### src/rtl/seg7_bcd_scan_if.sv
// Count/display bundle between the tick source and the 7-segment driver.
// The master side drives tick/en/clr. The slave side returns count, wrap and display lines.
interface seg7_bcd_scan_if;
  logic        tick;
  logic        en;
  logic        clr;
  logic [15:0] count;
  logic        wrap;
  logic [3:0]  an;
  logic [6:0]  seg;
  logic        dp;

  modport master (output tick, en, clr, input count, wrap, an, seg, dp);
  modport slave  (input tick, en, clr, output count, wrap, an, seg, dp);
endinterface

### src/rtl/seg7_bcd_scan.sv
// 4-digit BCD tick counter with multiplexed active-low 7-seg scan; count/wrap 1 clk, an/seg 1 clk after idx/count.
// No backpressure: every qualified tick is counted in the cycle it arrives.
module seg7_bcd_scan #(
  parameter int SCAN_DIV = 100000,
  parameter bit BLANK_LZ = 1'b1
) (
  input logic            clk,
  input logic            rst,
  seg7_bcd_scan_if.slave bus
);
  localparam int PW = $clog2(SCAN_DIV);
  localparam logic [PW-1:0] PSC_LAST = PW'(SCAN_DIV - 1);

  logic [15:0]   count_q;
  logic [15:0]   count_nxt;
  logic          carry_out;
  logic          wrap_q;
  logic [PW-1:0] psc;
  logic [1:0]    idx;
  logic [3:0]    an_q;
  logic [6:0]    seg_q;
  logic [3:0]    digit;
  logic          blank;

  function automatic logic [6:0] decode(input logic [3:0] d);
    case (d)
      4'd0:    decode = 7'b1000000;
      4'd1:    decode = 7'b1111001;
      4'd2:    decode = 7'b0100100;
      4'd3:    decode = 7'b0110000;
      4'd4:    decode = 7'b0011001;
      4'd5:    decode = 7'b0010010;
      4'd6:    decode = 7'b0000010;
      4'd7:    decode = 7'b1111000;
      4'd8:    decode = 7'b0000000;
      4'd9:    decode = 7'b0010000;
      default: decode = 7'b1111111;
    endcase
  endfunction

  // Ripple the carry upward: a digit advances only while every lower digit was 9.
  always_comb begin
    count_nxt = count_q;
    carry_out = 1'b1;
    for (int i = 0; i < 4; i++) begin
      if (carry_out) begin
        if (count_q[i*4 +: 4] == 4'd9) begin
          count_nxt[i*4 +: 4] = 4'd0;
        end else begin
          count_nxt[i*4 +: 4] = count_q[i*4 +: 4] + 4'd1;
          carry_out = 1'b0;
        end
      end
    end
  end

  always_ff @(posedge clk or negedge rst) begin
    if (!rst) begin
      count_q <= 16'h0000;
      wrap_q  <= 1'b0;
    end else if (bus.clr) begin
      count_q <= 16'h0000;
      wrap_q  <= 1'b0;
    end else if (bus.en && bus.tick) begin
      count_q <= count_nxt;
      wrap_q  <= carry_out;
    end else begin
      wrap_q  <= 1'b0;
    end
  end

  always_ff @(posedge clk or negedge rst) begin
    if (!rst) begin
      psc <= '0;
      idx <= 2'd0;
    end else if (psc == PSC_LAST) begin
      psc <= '0;
      idx <= idx + 2'd1;
    end else begin
      psc <= psc + PW'(1);
    end
  end

  // A digit is a leading zero when it and everything above it are zero.
  always_comb begin
    digit = count_q[{idx, 2'b00} +: 4];
    blank = BLANK_LZ && (idx != 2'd0) && ((count_q >> {idx, 2'b00}) == 16'h0000);
  end

  always_ff @(posedge clk or negedge rst) begin
    if (!rst) begin
      an_q  <= 4'b1110;
      seg_q <= 7'b1000000;
    end else begin
      an_q  <= ~(4'b0001 << idx);
      seg_q <= blank ? 7'b1111111 : decode(digit);
    end
  end

  assign bus.count = count_q;
  assign bus.wrap  = wrap_q;
  assign bus.an    = an_q;
  assign bus.seg   = seg_q;
  assign bus.dp    = 1'b1;
endmodule

### src/flat_wrapper.sv
// flat-port wrapper written by rule: the top's interface ports become plain ports
module seg7_bcd_scan_flat 
#(
  parameter int SCAN_DIV = 100000,
  parameter bit BLANK_LZ = 1'b1
)
  (clk, rst, bus_tick, bus_en, bus_clr, bus_count, bus_wrap, bus_an, bus_seg, bus_dp);
  seg7_bcd_scan_if bus_i ();
  input logic clk;
  input logic rst;
  input wire logic [$bits(bus_i.tick)-1:0] bus_tick;
  input wire logic [$bits(bus_i.en)-1:0] bus_en;
  input wire logic [$bits(bus_i.clr)-1:0] bus_clr;
  output wire logic [$bits(bus_i.count)-1:0] bus_count;
  output wire logic [$bits(bus_i.wrap)-1:0] bus_wrap;
  output wire logic [$bits(bus_i.an)-1:0] bus_an;
  output wire logic [$bits(bus_i.seg)-1:0] bus_seg;
  output wire logic [$bits(bus_i.dp)-1:0] bus_dp;
  assign bus_i.tick = bus_tick;
  assign bus_i.en = bus_en;
  assign bus_i.clr = bus_clr;
  assign bus_count = bus_i.count;
  assign bus_wrap = bus_i.wrap;
  assign bus_an = bus_i.an;
  assign bus_seg = bus_i.seg;
  assign bus_dp = bus_i.dp;
  seg7_bcd_scan #(.SCAN_DIV(SCAN_DIV), .BLANK_LZ(BLANK_LZ)) u_core (.clk(clk), .rst(rst), .bus(bus_i));
endmodule
### config.mk
export PLATFORM = ihp-sg13g2
export DESIGN_NAME = seg7_bcd_scan_flat
export DESIGN_NICKNAME = d
export VERILOG_FILES = /design/src/rtl/seg7_bcd_scan_if.sv /design/src/rtl/seg7_bcd_scan.sv /design/src/flat_wrapper.sv
export SDC_FILE = /design/constraint.sdc
export NUM_CORES = 1
export LEC_CHECK = 0
export ABC_AREA = 1
export BUFFER_PORTS_ARGS = -buffer_cell sg13g2_buf_1
export CORE_MARGIN = 25
export CORE_UTILIZATION = 50
export DETAILED_ROUTE_END_ITERATION = 7
export PLACE_DENSITY_LB_ADDON = 0.1
export SLEW_MARGIN = 20
export SYNTH_ARGS = -nofsm -noshare
export SYNTH_HDL_FRONTEND = slang
export SYNTH_SLANG_ARGS = --single-unit
### constraint.sdc
create_clock -name clk -period 3.1 [get_ports clk]
set_clock_uncertainty 0.2 [all_clocks]
set_input_delay 0.62 -clock clk [delete_from_list [all_inputs] [get_ports clk]]
set_output_delay 0.62 -clock clk [all_outputs]
set_load 0.02 [all_outputs]
==> flow_summary.ini, run 1 <==
[layout]
stdcell_area_mm2 = 0.00464
antennaDiodeCount = 0
areaGrowthSynthToFinish_pct = 8.40
multi_input_area_mm2 = 0.00163
fin_nets = 328
nFillCells = 484
regArea_mm2 = 0.00230
drive_above_1_share_pct = 6.21

[global_routing]
gr-usage-all-layers_pct = 5.06
globalRoutemetal2Util_pct = 12.0
grt_max_degree = 9
antenna_found_initial = 0
grt.busiest_layer = Metal2
grt_pass1_wl_um = 11700
grt.metal4_usage_pct = 0
grt_pass1_vias = 1967
use_metal3_pct = 8.63
grt_remaining_overflow = 0

[synth]
synth_cell_types = 29
synth_comb_area_leader = simple AND/OR/NAND/NOR gates
synth_area_leaders = dfrbpq_1 (54%), inv_1 (6.2%), nor2_1 (6.1%)
synth-compound-area-share_pct = 7.42
syn-num-nets = 283
synthMuxAreaShare_pct = 0
synth_simple_gate_area_share_pct = 27.0
ys_seq_area_share_pct = 53.8
synth_area_mm2 = 0.00428
syn_avg_cell_area_um2 = 15.4
synthCells = 278
synth_xor_area_share_pct = 3.73
synth_top_area_share_pct = 53.8
synth_seq_cells = 47
yosysTopAreaCell = dfrbpq_1
yosysWarnings = 1

[placement]
dpl-instance-area_mm2 = 0.00450
gp_congestion = 0.484
dpl.hpwl_um = 5650
port_buffers = 32

[timing]
setup-tns-final_ps = 0
period_share_pct = 62.1
drv_fanout = 0
worst_pin_slew_ps = 275
rsz0062_at_grt = false
timing.slew.headroom_pct = 89.0
slew_violations = 0
finalSetupViolCount = 0
period_needed_ps = 1930
hold_viol_final = 0
fmax_mhz = 519

[setup_path]
crit_required_ps = 2990
crit_fanout = 8
cp-start-kind = primary input
worst-setup-path-type = primary input to flip-flop
crit_arrival_ps = 1820
cp-end-kind = flip-flop

[pwr]
power_density_mw_per_mm2 = 276
p_leak_nw = 245
vdd_drop_max_v = 0.00326

[routing]
ant_nets = 0
wl_per_cell_um = 21.6
drc_errors = 0
firstDrtPassIters = 4
drtIter0Drc = 86
vias = 1866
routed_wirelength_um = 6940
viasPerCell = 5.80

[floorplan]
die_x_um = 143
fp.dieH_um = 143
taps = 0
core_area_mm2 = 0.00832
io_pins = 34
rows = 24
start_util_pct = 51.4
dieArea_mm2 = 0.0203

[status]
outcome = finished clean

[clock_tree]
clock_sinks = 47
cts_tree = built
cts_buffers = 9
htreeDepth = 3
cts_resized = 0
clock_latency_ps = 220
cts_hold_buf = 0
cts-root-buf = buf_4
cts.path.max_buffers = 2
cts_setup_buffers = 0
clkTransAtPathRegs_ps = 40

[run]
drv_cap = 0

[worst_hold_path]
hp-class = flip-flop to flip-flop
-- synthesized netlist by cell type, drive strengths merged --
master  instances
a21o            2
a21oi          14
a22oi           1
and2            3
and3            2
buf             4
dfrbpq         47
inv            51
nand2          33
nand2b          4
nand3          12
nand3b          2
nand4           9
nor2           37
nor2b           1
nor3           22
nor4            5
o21ai          17
tiehi           1
xnor2           9
xor2            2
-- placed cells by master, fill, tap and decap left out, drive strengths merged --
cell,n
a21o,2
a21oi,14
a22oi,1
and2,3
and3,2
buf,47
dfrbpq,47
inv,52
nand2,33
nand2b,4
nand3,12
nand3b,2
nand4,9
nor2,37
nor2b,1
nor3,22
nor4,5
o21ai,17
tiehi,1
xnor2,9
xor2,2
-- metrics by stage --
stage	worst slack [ps]	cells	hold slack (ps)	total power, mW	utilization, %
final	1170	322	87.6	1.28	55.8
after global routing	1040	322	98.3	1.33	55.8
after floorplan	1320	278	58.9	1.00	-
after detailed placement	979	312	75.6	1.06	54.1
after CTS	1210	322	90.5	1.29	55.8
after global placement	1060	312	76.7	1.06	54.1
-- worst paths after layout --
path,start,to,slack [ps],depth (start not counted)
min in group asynchronous,rst,u_core.bus.count[7],540,1
worst max-delay path,bus_clr,u_core.bus.count[14],1170,11
worst min-delay path,u_core.psc[3],u_core.psc[3],90,1
worst min register to register,u_core.psc[3],u_core.psc[3],90,1
max in group asynchronous,rst,u_core.bus.count[13],1640,3
worst max register to register,u_core.psc[0],u_core.psc[16],1360,8
-- sequential cells by signal, summed over array words and instances (netlist names) --
| name | flops |
|---|---|
| u_core.psc | 17 |
| u_core.bus.count | 16 |
| u_core.bus.seg | 7 |
| u_core.bus.an | 4 |
| u_core.idx | 2 |
| u_core.bus.wrap | 1 |
-- report_power, final --
group / internal (mW) / switching [mW] / total [mW]
logic: 0.0471 / 0.0987 / 0.146
clock network: 0.108 / 0.121 / 0.228
registers: 0.875 / 0.0287 / 0.903
-- critical path: stages --
cell      delay (ps)
buf_1            150
inv_2            100
nand2_1          140
inv_1             70
nor2_1           110
nand2_2          130
inv_1             80
nand2_1          130
inv_1            130
nand3b_1         110
o21ai_1           50
-- layer usage --
layer | wire, um | up-vias
Metal1 | - | 1017
Metal2 | 3450 | 826
Metal3 | 3400 | 21
Metal4 | 72 | 2
Metal5 | 22 | -
-- final cells by class --
class                      instances  area share [%]
sequential                        47            49.6
multi-input combinational        175            35.2
inverter                          51            6.14
timing repair buffer              38            5.95
clock buffer                       9            2.82
tie                                1           0.156
clock inverter                     1           0.117
-- cell families after synthesis --
| logic type | count (synthesis) |
|---|---|
| buf+inv | 55 |
| simple gates | 130 |
| compound gates | 34 |
| xor+xnor | 11 |
| other cells | 1 |
| flops | 47 |
(Power assumes the default switching activity.)
==> inputs of run 2 (changes only) <==
==> constraint.sdc (replaced) <==
create_clock -name clk -period 1.65 [get_ports clk]
set_clock_uncertainty 0.2 [all_clocks]
set_input_delay 0.33 -clock clk [delete_from_list [all_inputs] [get_ports clk]]
set_output_delay 0.33 -clock clk [all_outputs]
set_load 0.02 [all_outputs]
==> run 2 against run 1 <==
Cell area up 4.7%. Clock-buffer cell count unchanged. Critical path depth is 2 lower. Routed wire length grew 2.2%. Final cell count rose by 6.5%. First-iteration DRC count increased by 52%. Sequential cell count unchanged. Clock power rose by 90%. Global-route usage stayed put. Sequential share of layout area fell by 2.1 points.
==> flow_summary.ini, run 2 (synthesized netlist as in run 1, its figures left out) <==
[floorplan]
io_pins = 34
core_area_mm2 = 0.00832
start_util_pct = 51.4
taps = 0
dieArea_mm2 = 0.0203
rows = 24
fp.dieH_um = 143
die_x_um = 143

[timing]
finalSetupViolCount = 0
slew_violations = 0
fin_hold_ws_ps = 67.2
period_needed_ps = 1540
fmax_mhz = 649
rsz0062_at_grt = true
period_share_pct = 93.4
hold_viol_final = 0
timing.slew.headroom_pct = 90.1
worst_pin_slew_ps = 247
drv_fanout = 0

[routing]
routed_wirelength_um = 7100
metal2Wirelength_um = 3570
drc_errors = 0
viasPerCell = 5.57
vias = 1911
wl_per_cell_um = 20.7
drtIter0Drc = 131
ant_nets = 0
route.metal3.wl_um = 3450
wl_metal4_um = 76
firstDrtPassIters = 4

[global_routing]
grt_pass1_wl_um = 11500
grt_max_degree = 9
grt_remaining_overflow = 0
grt_pass1_vias = 1957
gr-usage-all-layers_pct = 5.06
antenna_found_initial = 0

[placement]
dpl-instance-area_mm2 = 0.00462
port_buffers = 32
placed_cells = 325
dpl.hpwl_um = 5780
gp_congestion = 0.487

[setup_path]
crit_required_ps = 1560
crit_path_frequent_cell = nor3_2
crit_path_top_delay_cell = dfrbpq_2
crit_fanout = 3
slowest_delay_ps = 210
cp-end-kind = flip-flop
crit_arrival_ps = 1450
ff2ff_path_depth = 9
cp-start-kind = flip-flop
worst-setup-path-type = flip-flop to flip-flop
cp_cell_sequence = nand2_2 -> nor3_2 -> nand4_1 -> nor3_2 -> nand3_1 -> nor3_2 -> nand3_1 -> nand2_1 -> nor2_2

[clock_tree]
htreeDepth = 3
cts-root-buf = buf_4
clock_sinks = 47
clkTransAtPathRegs_ps = 40
clock_latency_ps = 230
cts_tree = built
cts_buffers = 9
cts_hold_buf = 0
cts.path.max_buffers = 2

[layout]
final_common_cell = buf_1
fin_cells = 343
drive_above_1_share_pct = 9.33
nFillCells = 478
largest_register_ffs = 17
final_cell_mix = buf_1 (55), inv_1 (50), dfrbpq_1 (44)
stdcell_area_mm2 = 0.00485
areaGrowthSynthToFinish_pct = 13.4
antennaDiodeCount = 0
fin_nets = 349
postLayoutCoreUtil_pct = 58.4
regMostFlops = u_core.psc

[pwr]
total_power_mw = 2.42
vdd_drop_max_v = 0.00651
p_leak_nw = 232
power_density_mw_per_mm2 = 498

[run]
drv_cap = 0

[status]
outcome = finished clean

[worst_hold_path]
hp-class = flip-flop to flip-flop
holdPathStages = 1
## run 2: path summary, 6_finish.rpt
path | start | to | slack [ps]
setup / recovery | u_core.psc[1] | u_core.psc[16] | 110
hold / removal | u_core.psc[0] | u_core.psc[0] | 70
min in group asynchronous | rst | u_core.bus.count[0] | 190
max in group asynchronous | rst | u_core.bus.an[3] | 760
setup reg to reg | u_core.psc[1] | u_core.psc[16] | 110
hold reg to reg | u_core.psc[0] | u_core.psc[0] | 70
## run 2: worst max-delay path, delay by kind of cell, from the launching register on
family / cells / cell delay (ps)
flops: 1 / 210
simple gates: 9 / 1030
## run 2: timing repair
action                     in CTS  in global routing
resized for setup               0                  8
setup endpoints to repair       0                 13
setup buffers                   0                  8
## run 2: report_power, final
| group | internal, mW | total (mW) | switching [mW] |
|---|---|---|---|
| clock | 0.202 | 0.433 | 0.231 |
| sequential | 1.64 | 1.70 | 0.0546 |
| combinational | 0.0947 | 0.283 | 0.188 |
| total | 1.94 | 2.42 | 0.473 |
## run 2: layout make-up
cell class / instances / area [um2] / area share [%]
Tie cell: 1 / 7.26 / 0.150
Sequential cell: 47 / 2310 / 47.6
Clock buffer: 9 / 131 / 2.69
Inverter: 51 / 285 / 5.87
Clock inverter: 1 / 5.44 / 0.112
Timing Repair Buffer: 59 / 450 / 9.27
Multi-Input combinational cell: 175 / 1670 / 34.4
## run 2: per-stage QoR
stage / setup slack, ps / TNS [ps]
after floorplan: 155 / 0
after global placement: 108 / 0
after detailed placement: 91.9 / 0
after CTS: 70.4 / 0
after global routing: -48.9 / -87.4
final: 109 / 0
## run 2: metal layers
| layer | track usage [%] | vias up | part of all wire (%) |
|---|---|---|---|
| Metal3 | 8.72 | 21 | 49 |
| Metal2 | 11.8 | 821 | 50 |
| Metal4 | 0 | 0 | 1.1 |
| Metal5 | 0 | - | 0 |
| Metal1 | - | 1069 | - |
==> inputs of run 3 (changes only) <==
--- a/config.mk
+++ b/config.mk
@@ -7,8 +7,10 @@
 export LEC_CHECK = 0
 export ABC_AREA = 1
 export BUFFER_PORTS_ARGS = -buffer_cell sg13g2_buf_1
+export CELL_PAD_IN_SITES_DETAIL_PLACEMENT = 0
+export CELL_PAD_IN_SITES_GLOBAL_PLACEMENT = 2
 export CORE_MARGIN = 25
-export CORE_UTILIZATION = 50
+export CORE_UTILIZATION = 34
 export DETAILED_ROUTE_END_ITERATION = 7
 export PLACE_DENSITY_LB_ADDON = 0.1
 export SLEW_MARGIN = 20
==> run 3 against run 2 <==
Critical path depth down 2. Setup slack better by 59 ps. Clock power up 3%. Critical endpoint is now u_core.bus.seg[3].
==> flow_summary.ini, run 3 (synthesized netlist as in run 1, its figures left out) <==
[status]
outcome = finished clean

[routing]
viasPerCell = 5.53
drtIter0Drc = 73
ant_nets = 0
firstDrtPassIters = 4
vias = 1923
drc_errors = 0
wl_per_cell_um = 22.5
routed_wirelength_um = 7830

[global_routing]
use_metal3_pct = 7.90
grt.busiest_layer = Metal2
grt_pass1_wl_um = 12900
gr-usage-all-layers_pct = 4.36
grt_max_degree = 9
grt_remaining_overflow = 0
antenna_found_initial = 0
grt.metal4_usage_pct = 0
grt_pass1_vias = 2098
globalRoutemetal2Util_pct = 9.72

[timing]
fmax_mhz = 675
period_needed_ps = 1480
layout_setup_ws_ps = 168
finalSetupViolCount = 0
worst_pin_slew_ps = 237
drv_fanout = 0
hold_viol_final = 0
rsz0062_at_grt = false
setup-tns-final_ps = 0
timing.slew.headroom_pct = 90.6
period_share_pct = 89.8
slew_violations = 0

[setup_path]
crit_path_top_delay_cell = dfrbpq_1
worst-setup-path-type = flip-flop to flip-flop
reg2reg_from = u_core.idx[1]
crit_fanout = 6
cp_cell_sequence = inv_1 -> nand2_1 -> nor2_1 -> nor4_2 -> a21o_1 -> and2_1 -> nand3_1
r2r_setup_slack_ps = 170
ff2ff_path_depth = 7
crit_arrival_ps = 1380
crit_required_ps = 1550
r2r_end = u_core.bus.seg[3]
cp-start-kind = flip-flop
cp-end-kind = flip-flop
slowest_delay_ps = 230

[clock_tree]
htreeDepth = 3
clock_sinks = 47
cts_tree = built
cts_buffers = 9
clock_latency_ps = 230
cts_hold_buf = 0
clkTransAtPathRegs_ps = 40
cts-root-buf = buf_4
cts.path.max_buffers = 2

[layout]
fin_nets = 354
drive_above_1_share_pct = 8.05
postLayoutCoreUtil_pct = 39.9
antennaDiodeCount = 0
nFillCells = 795
regMostFlops = u_core.psc
largest_register_ffs = 17
areaGrowthSynthToFinish_pct = 13.7
final_common_cell = buf_1
final_cell_mix = buf_1 (61), inv_1 (50), dfrbpq_1 (46)

[run]
drv_cap = 0

[floorplan]
dieArea_mm2 = 0.0263
core_area_mm2 = 0.0122
io_pins = 34
rows = 29
fp.dieH_um = 162
taps = 0
start_util_pct = 35.0
die_x_um = 162

[pwr]
vdd_drop_max_v = 0.00486
total_power_mw = 2.44
p_leak_nw = 471
power_density_mw_per_mm2 = 500

[placement]
dpl.hpwl_um = 6420
gp_congestion = 0.486
port_buffers = 32
post-place-ws_ps = 64.7

[worst_hold_path]
hp-class = flip-flop to flip-flop
holdPathEnd = u_core.psc[3]
holdPathStages = 1
hold_start = u_core.psc[3]
==> run 3: repair_timing <==
item,CTS,global route
setup buffers,0,2
gates resized for setup,0,5
endpoints found under the setup margin,0,14
==> run 3: layout make-up <==
type	count	area, um2	share of cell area (%)
multi-input cells	175	1660	34.2
repair buffers	64	470	9.66
inverters	51	285	5.85
flip-flops and latches	47	2300	47.4
clock buffers	9	131	2.68
tie cells	1	7.26	0.149
clock inverters	1	5.44	0.112
==> run 3: where the power goes <==
part | switching [mW] | internal (mW)
Sequential | 0.0563 | 1.64
Combinational | 0.191 | 0.100
Clock | 0.242 | 0.202
==> run 3: layer usage <==
metal   routed length, um  vias up
Metal2               3840      841
Metal4                  5        0
Metal3               3990        6
Metal1                  -     1076
Metal5                  0        -
==> run 3: how the worst max path moves through the flow <==
stage / startpoint / to / depth (start not counted)
floorplan: bus_clr / u_core.bus.count[14] / 11
global placement: u_core.idx[0] / u_core.bus.seg[1] / 10
detailed placement: u_core.idx[0] / u_core.bus.seg[2] / 10
CTS: u_core.idx[0] / u_core.bus.seg[2] / 10
global route: u_core.psc[0] / u_core.psc[15] / 9
finish: u_core.idx[1] / u_core.bus.seg[3] / 7
==> run 3: through the flow <==
stage / cells / hold slack (ps) / area, um2
global placement: 336 / 70.2 / 4680
CTS: 346 / 90.7 / 4820
global route: 348 / 106 / 4870
floorplan: 278 / 58.9 / 4280
finish: 348 / 82.1 / 4870
detailed placement: 336 / 77.0 / 4680
==> run 3: critical path: cells and delay by family (launching register included) <==
| kind | cells | cell delay, ps |
|---|---|---|
| buf+inv | 1 | 100 |
| simple gates | 5 | 640 |
| compound gates | 1 | 180 |
| flops | 1 | 230 |
